### config.mk
export PLATFORM = asap7
export DESIGN_NAME = an_cmp_filter
export DESIGN_NICKNAME = d
export VERILOG_FILES = /design/src/rtl/an_cmp_filter.sv
export SDC_FILE = /design/constraint.sdc
export NUM_CORES = 1
export LEC_CHECK = 0
export CORE_MARGIN = 2
export CORE_UTILIZATION = 30
export CORNER = TC
export DETAILED_ROUTE_END_ITERATION = 10
export DONT_BUFFER_PORTS = 1
export HOLD_SLACK_MARGIN = 3.0
export SLEW_MARGIN = 25
export SYNTH_ARGS = -nofsm -noshare
export SYNTH_HDL_FRONTEND = slang
export SYNTH_SLANG_ARGS = --single-unit
### constraint.sdc
# times in ps, capacitances in fF
create_clock -name clk -period 880 [get_ports clk]
set_input_delay 176 -clock clk [delete_from_list [all_inputs] [get_ports clk]]
set_output_delay 176 -clock clk [all_outputs]
set_load 3 [all_outputs]
### src/rtl/an_cmp_filter.sv
// an_cmp_filter
//
// Multi-channel comparator front end. Each channel takes an asynchronous
// differential comparator pair (vip/vin), synchronizes both legs, and
// digitally filters the result into a latched per-channel state. The state
// only moves when the synchronized pair disagrees (vip_s != vin_s) and points
// away from the current state for filt_len+1 consecutive enabled cycles.
// When vip_s == vin_s the channel latches its present state.
//
// Ports
//   clk       : single clock, rising edge
//   rst_n     : asynchronous active-low reset
//   ena       : 1 = filter running, 0 = state/filter frozen (synchronizers run)
//   vip, vin  : asynchronous comparator legs, one bit per channel
//   filt_len  : extra qualifying cycles required before a flip
//   inv       : per-channel output polarity inversion (combinational)
//   clr_cnt   : synchronous clear of all transition counters
//   cnt_sel   : channel whose transition counter drives cnt_out
//   cmp_out   : state XOR inv, per channel
//   rise/fall : registered one-cycle pulses on a state 0->1 / 1->0 change
//   cnt_out   : saturating transition count of channel cnt_sel (0 if out of range)

module an_cmp_filter #(
   parameter int NCH         = 4,
   parameter int SYNC_STAGES = 2,
   parameter int FILT_W      = 4,
   parameter int CNT_W       = 8,
   localparam int SEL_W      = (NCH > 1) ? $clog2(NCH) : 1
) (
   input  logic              clk,
   input  logic              rst_n,
   input  logic              ena,
   input  logic [NCH-1:0]    vip,
   input  logic [NCH-1:0]    vin,
   input  logic [FILT_W-1:0] filt_len,
   input  logic [NCH-1:0]    inv,
   input  logic              clr_cnt,
   input  logic [SEL_W-1:0]  cnt_sel,
   output logic [NCH-1:0]    cmp_out,
   output logic [NCH-1:0]    rise,
   output logic [NCH-1:0]    fall,
   output logic [CNT_W-1:0]  cnt_out
);

   // Saturating increment: the counter sticks at all-ones instead of wrapping.
   function automatic logic [CNT_W-1:0] sat_inc(input logic [CNT_W-1:0] v);
      return (&v) ? v : v + CNT_W'(1);
   endfunction

   logic [NCH-1:0]    vip_sync [SYNC_STAGES];
   logic [NCH-1:0]    vin_sync [SYNC_STAGES];
   logic [NCH-1:0]    vip_s;
   logic [NCH-1:0]    vin_s;

   logic [NCH-1:0]    state;
   logic [FILT_W-1:0] fcnt [NCH];
   logic [CNT_W-1:0]  cnt  [NCH];

   logic [NCH-1:0]    qual;
   logic [NCH-1:0]    flip;

   // Synchronizer stages: both legs of every channel, always running.
   always_ff @(posedge clk or negedge rst_n) begin
      if (!rst_n) begin
         for (int k = 0; k < SYNC_STAGES; k++) begin
            vip_sync[k] <= '0;
            vin_sync[k] <= '0;
         end
      end else begin
         vip_sync[0] <= vip;
         vin_sync[0] <= vin;
         for (int k = 1; k < SYNC_STAGES; k++) begin
            vip_sync[k] <= vip_sync[k-1];
            vin_sync[k] <= vin_sync[k-1];
         end
      end
   end

   assign vip_s = vip_sync[SYNC_STAGES-1];
   assign vin_s = vin_sync[SYNC_STAGES-1];

   // Qualification and flip decision. A count already above filt_len (after
   // filt_len was lowered mid-count) also flips on the next qualifying edge.
   always_comb begin
      qual = '0;
      flip = '0;
      for (int i = 0; i < NCH; i++) begin
         qual[i] = ena & (vip_s[i] ^ vin_s[i]) & (vip_s[i] != state[i]);
         flip[i] = qual[i] & (fcnt[i] >= filt_len);
      end
   end

   // Filter, state, edge pulses and transition counters.
   always_ff @(posedge clk or negedge rst_n) begin
      if (!rst_n) begin
         state <= '0;
         rise  <= '0;
         fall  <= '0;
         for (int i = 0; i < NCH; i++) begin
            fcnt[i] <= '0;
            cnt[i]  <= '0;
         end
      end else begin
         for (int i = 0; i < NCH; i++) begin
            if (ena) begin
               if (flip[i])      fcnt[i] <= '0;
               else if (qual[i]) fcnt[i] <= fcnt[i] + FILT_W'(1);
               else              fcnt[i] <= '0;
            end
            if (flip[i]) state[i] <= vip_s[i];
            // flip is only ever set with ena=1, so pulses are 0 while frozen.
            rise[i] <= flip[i] & vip_s[i];
            fall[i] <= flip[i] & ~vip_s[i];
            if (clr_cnt)      cnt[i] <= '0;
            else if (flip[i]) cnt[i] <= sat_inc(cnt[i]);
         end
      end
   end

   assign cmp_out = state ^ inv;

   // Out-of-range selections match no channel and read as 0.
   always_comb begin
      cnt_out = '0;
      for (int i = 0; i < NCH; i++) begin
         if (cnt_sel == SEL_W'(i)) cnt_out = cnt[i];
      end
   end

endmodule
==> results.yml, run 1 <==
final_layout:
  syn_to_final_growth_pct: 10.0
  drive_above_1_share_pct: 16.5
  fin_nets: 544
  antennaDiodeCount: 0
  fillers: 979
detailed_routing:
  vias: 4640
  ant_nets: 0
  vias_per_cell: 7.31
  wl_per_cell_um: 2.18
  m3_length_um: 650
  routed-wl-m4_um: 145
  firstDrtPassIters: 3
  drc: 0
  drtIter0Drc: 61
  drt-total-wl_um: 1380
  wl_m2_um: 547
placed_design:
  place_congestion: 0.563
  dpl.hpwl_um: 991
  numPortBuffers: 0
logic_synthesis:
  yosys_warnings: 1
  syn_area_um2: 65.4
  synth-seq-cells: 76
  synth_simple_gate_area_share_pct: 23.4
  syn_inst: 458
  synth_xor_area_share_pct: 0.980
  async_flop_share_pct: 100
  yosys.area_share.adder_pct: 0
  synth_comb_area_leader: "compound AO/OA/AOI/OAI gates"
  synth_cell_types: 32
  ys.flop_type: "DFFASRHQNx1"
  ys_seq_area_share_pct: 44.0
  synth_compound_area_share_pct: 24.0
  syn_area_per_cell_um2: 0.143
clocking:
  cts_buffer_depth: 2
  h-tree-depth: 3
  cts_sinks: 76
  cts_root_buffer: "BUFx4"
  cts_resized: 0
  clock_latency_ps: 66
  cts_tree: "built"
  numCtsBuffers: 9
  clkTransAtPathRegs_ps: 27
  cts_setup_buffers: 0
  hold_buffers: 0
power_and_ir_drop:
  leakage_nw: 45.6
  power.density_nw_per_um2: 2330
  ir_worst_vdd_uv: 922
worst_setup_path:
  critPathMaxFanout: 9
  worst_setup_path_start_kind: "input pin"
  worstPathArrival_ps: 274
  crit_required_ps: 704
  crit_type: "in2out"
  cp-end-kind: "primary output"
sta:
  fin_setup_tns_ps: 0
  min_period_ps: 450
  worstMarginPinSlew_ps: 175
  whs_ps: 42.7
  fmax_ghz: 2.22
  finalCritPeriodShare_pct: 51.1
  max_slew_margin_pct: 45.3
  finalHoldViolations: 0
  setup-violations-final: 0
  rsz0062_at_grt: "false"
  drv_slew: 0
  skew_ps: 5.27
floorplanning:
  row_count: 54
  die_x_um: 18.8
  start_util_pct: 30.6
  core_um2: 214
  io_pins: 42
  die-area_um2: 352
  die_y_um: 18.8
grt:
  grt_pass1_wl_um: 2140
  grt.overflow.total: 0
  grt_usage_pct: 4.75
  grt_max_degree: 77
  first_global_vias: 4150
min_path:
  hold_class: "reg2reg"
run_status:
  status: "finished, final reports clean"
flow_run:
  max_cap_viol_count: 0
[layer usage]
layer / GRT usage, % / part of all wire (%) / up-vias
M4: 2.23 / 10 / 27
M2: 11.0 / 40 / 2652
M3: 8.85 / 47 / 266
M1: - / - / 1695
M7: 0 / 0 / -
M5: 1.27 / 2.9 / 0
M6: 0 / 0 / 0
[placed cells by master, fill, tap and decap left out, types with 2 or more instances in the layout]
master,instances
OAI21x1,3
AO21x1,44
OA22x2,12
NOR3x1,9
OR3x1,24
AO22x1,4
AND3x1,31
OA21x2,12
INVx1,73
OA31x2,4
AO31x2,9
AOI211x1,3
AND5x1,10
BUFx8,2
AOI22x1,4
OAI22x1,4
DFFASRHQNx1,76
OA211x2,19
INVx5,2
OR2x2,9
NAND2x1,19
AND4x1,15
OR5x1,11
BUFx4,9
TIEHIx1,76
AOI21x1,4
XNOR2x2,4
OR4x1,8
NOR2x1,21
[synth_stat cells, types with 3 or more instances]
master       count  area [µm²]
BUFx2           20        1.46
OA31x2           4       0.875
AO22x1           4       0.525
NAND2x1         19        1.66
INVx1           73        3.19
OR4x1            8       0.816
AND3x1          31        2.71
AO31x2           9        2.10
OA21x2          12        1.22
DFFASRHQNx1     76        28.8
XNOR2x2          4       0.642
OA211x2         19        2.22
AOI22x1          4       0.583
NOR3x1           9        1.44
OA22x2          12        1.75
OAI22x1          4       0.583
OR2x2            9       0.787
AOI21x1          4       0.467
OR3x1           24        2.10
OR5x1           11        1.28
NOR2x1          21        1.84
AOI211x1         3       0.525
AO21x1          44        3.85
OAI21x1          3       0.350
AND4x1          15        1.53
AND5x1          10        1.17
[critical path: stages]
cell,delay (ps)
INVx1,17
OA211x2,45
AO21x1,34
[cell type report]
cell class	instances	area, µm²	area share [%]
Inverter	73	3.19	4.43
Sequential cell	76	28.8	40.0
Tap cell	108	3.15	4.37
Tie cell	76	3.32	4.62
Multi-Input combinational cell	286	31.7	44.0
Clock inverter	4	0.365	0.506
Clock buffer	12	1.47	2.04
[worst paths after layout]
check / startpoint / to / slack (ps) / cells past startpoint
max in group asynchronous: rst_n / cnt[11] / 765 / 0
setup reg to reg: cnt[16] / cnt[20] / 559 / 5
hold / removal: vip_sync[4] / vip_s[0] / 43 / 1
setup / recovery: cnt_sel[0] / cnt_out[3] / 430 / 3
hold reg to reg: vip_sync[4] / vip_s[0] / 43 / 1
min in group asynchronous: rst_n / vip_sync[6] / 86 / 0
[state kept, by name (all words and copies together), names as in the netlist]
register  count
vip_sync      4
rise          4
vin_s         4
fall          4
fcnt         16
vin_sync      4
vip_s         4
cnt          32
state         4
[per-stage QoR]
| step | cells | setup WS, ps | instance area, µm² | total power, mW | utilization (%) |
|---|---|---|---|---|---|
| 2_1_floorplan | 533 | 416 | 68.7 | 0.0986 | - |
| 3_3_place_gp | 619 | 435 | 70.2 | 0.0979 | 32.8 |
| 3_5_place_dp | 619 | 431 | 70.2 | 0.0982 | 32.8 |
| 4_1_cts | 635 | 431 | 72.0 | 0.170 | 33.6 |
| 5_1_grt | 635 | 428 | 72.0 | 0.174 | 33.6 |
| 6_report | 635 | 430 | 72.0 | 0.168 | 33.6 |
[cell families after synthesis]
group / Yosys count
simple gates: 157
compound gates: 125
buf+inv: 95
flops: 76
xor+xnor: 4
other cells: 1
[report_power, final]
part | leakage [nW] | internal (mW) | switching [mW]
sequential | 11.6 | 0.0676 | 0.00432
clock | 2.29 | 0.0331 | 0.0386
combinational | 31.7 | 0.00901 | 0.0153
(Power assumes the default switching activity.)
==> run 2, diff against run 1 <==
--- a/config.mk
+++ b/config.mk
@@ -5,6 +5,7 @@
 export SDC_FILE = /design/constraint.sdc
 export NUM_CORES = 1
 export LEC_CHECK = 0
+export ABC_AREA = 1
 export CORE_MARGIN = 2
 export CORE_UTILIZATION = 30
 export CORNER = TC
==> constraint.sdc (replaced) <==
# times in ps, capacitances in fF
create_clock -name clk -period 440 [get_ports clk]
set_input_delay 88 -clock clk [delete_from_list [all_inputs] [get_ports clk]]
set_output_delay 88 -clock clk [all_outputs]
set_load 3 [all_outputs]
==> run 2 against run 1 <==
Clock power increased by 85%. Worst hold slack lost 28 ps. Register-to-register slack got worse by 410 ps. Sequential power rose to 2.5 times the previous value. Cell count rose by 11%. Cell area grew 11%. Die area is 9.2% higher. Critical path depth is 1 higher. Routed wire length is 5.6% lower. Worst setup slack lost 330 ps. Non-clock buffer count increased by 9. Clock skew shrank 0.74 ps. Largest cell class unchanged.
==> results.yml, run 2 <==
logic_synthesis:
  yosys.area_share.adder_pct: 0
  synth_common_cells: "NAND2x1, DFFASRHQNx1, INVx1"
  synth_comb_area_leader: "simple AND/OR/NAND/NOR gates"
  ys_seq_area_share_pct: 39.4
  syn_area_per_cell_um2: 0.142
  ys.flop_type: "DFFASRHQNx1"
  synth_simple_gate_area_share_pct: 27.1
  syn_area_um2: 73.2
  synth_compound_area_share_pct: 16.7
  yosysMostFrequentCell: "NAND2x1"
  async_flop_share_pct: 100
  syn_inst: 515
  synth_largest_area_cell: "DFFASRHQNx1"
  synth_cell_types: 36
  synth-seq-cells: 76
  synth_xor_area_share_pct: 9.05
  post-synth-top-area-fraction_pct: 39.4
  synthTopCellsByArea: "DFFASRHQNx1, NAND2x1, NOR2x1, NAND3x1, XOR2x2"
  yosys_warnings: 1
final_layout:
  top_regs: "cnt: 32 flops, fcnt: 16 flops"
  fillers: 1076
  largest_register_ffs: 32
  top_register: "cnt"
  final_cell_mix: "NAND2x1, DFFASRHQNx1, TIEHIx1"
  syn_to_final_growth_pct: 9.63
  post-route-util_pct: 33.5
  drive_above_1_share_pct: 17.3
  stdcell_count: 708
  final_common_cell: "NAND2x1"
  antennaDiodeCount: 0
  fin_nets: 611
power_and_ir_drop:
  leakage_nw: 51.0
  p_total_uw: 441
  power.density_nw_per_um2: 5500
  ir_worst_vdd_uv: 1570
grt:
  grt_pass1_wl_um: 2090
  grt_max_degree: 77
  first_global_vias: 4062
  grt.overflow.total: 0
  grt_usage_pct: 4.19
worst_setup_path:
  crit_chain: "INVx1 > AND3x1 > AO221x1 > AO21x1"
  worstPathArrival_ps: 247
  cp-end-kind: "primary output"
  slowest_delay_ps: 67
  r2r_cells: 8
  critPathMaxFanout: 4
  crit_type: "reg2out"
  crit_slowest_cell: "DFFASRHQNx1"
  crit_required_ps: 352
  worst_setup_path_start_kind: "flip-flop"
placed_design:
  dpl.hpwl_um: 994
  place_congestion: 0.543
  numPortBuffers: 0
  placedCellCount: 683
detailed_routing:
  drtIter0Drc: 103
  wl_m2_um: 487
  drt-total-wl_um: 1310
  firstDrtPassIters: 3
  vias_per_cell: 6.24
  vias: 4419
  wl_per_cell_um: 1.85
  routed-wl-m4_um: 90
  m3_length_um: 670
  drc: 0
  ant_nets: 0
sta:
  worstMarginPinSlew_ps: 165
  drv_slew: 0
  finalCritPeriodShare_pct: 76.2
  finalHoldViolations: 0
  skew_ps: 4.53
  rsz0062_at_grt: "false"
  fin_setup_tns_ps: 0
  fmax_ghz: 2.98
  whs_ps: 15.0
  setup-violations-final: 0
  min_period_ps: 335
  max_slew_margin_pct: 48.6
clocking:
  cts_sinks: 76
  cts_setup_buffers: 0
  clock_latency_ps: 66
  h-tree-depth: 3
  cts_tree: "built"
  numCtsBuffers: 9
  cts_root_buffer: "BUFx4"
  cts_buffer_depth: 2
  hold_buffers: 9
  clkTransAtPathRegs_ps: 28
run_status:
  status: "finished, final reports clean"
floorplanning:
  row_count: 57
  start_util_pct: 30.6
  io_pins: 42
  core_um2: 239
  die-area_um2: 385
  die_x_um: 19.6
  die_y_um: 19.6
min_path:
  hold_class: "in2reg"
  holdPathStages: 1
flow_run:
  max_cap_viol_count: 0
run 2: cell families after synthesis:
family / count (synthesis)
simple gates: 193
other cells: 1
xor+xnor: 41
buf+inv: 98
compound gates: 106
flops: 76
run 2: critical path: cells and delay by family, from the launching register on:
family	cells	cell delay [ps]
DFF	1	67
AOI/OAI and AO/OA	2	50
buffers and inverters	1	32
and+or+nand+nor	1	33
run 2: worst paths after layout:
path	from	slack [ps]	end
max in group asynchronous	rst_n	362	vip_s[0]
worst max-delay path	cnt[22]	105	cnt_out[6]
min in group asynchronous	rst_n	19	cnt[29]
worst max register to register	cnt[24]	147	cnt[27]
worst min register to register	vip_sync[5]	46	vip_s[1]
worst min-delay path	clr_cnt	15	cnt[31]
run 2: layout make-up:
cell class | instances | area (µm²) | share of cell area (%)
Clock buffer | 9 | 0.919 | 1.15
Sequential cell | 76 | 28.8 | 35.9
Inverter | 77 | 3.43 | 4.27
Tap cell | 114 | 3.32 | 4.14
Timing Repair Buffer | 9 | 0.758 | 0.945
Clock inverter | 7 | 0.933 | 1.16
Multi-Input combinational cell | 340 | 38.7 | 48.3
Tie cell | 76 | 3.32 | 4.14
run 2: power by group:
group | total [mW] | internal, mW | switching (mW)
Clock | 0.133 | 0.0471 | 0.0859
Combinational | 0.127 | 0.0534 | 0.0738
Sequential | 0.181 | 0.155 | 0.0263
run 2: layer usage:
| layer | global-route usage [%] | part of all wire, % | vias to the layer above |
|---|---|---|---|
| M7 | 0 | 0 | - |
| M6 | 0 | 0 | 0 |
| M5 | 1.80 | 4.5 | 0 |
| M4 | 1.18 | 6.9 | 43 |
| M3 | 8.64 | 51 | 172 |
| M2 | 8.81 | 37 | 2511 |
| M1 | - | - | 1693 |
run 2: metrics by stage:
stage          area, µm²  worst slack, ps
2_1_floorplan       76.4              138
3_3_place_gp        77.6              148
3_5_place_dp        77.6              145
4_1_cts             80.2             99.2
5_1_grt             80.2             91.5
6_report            80.2              105
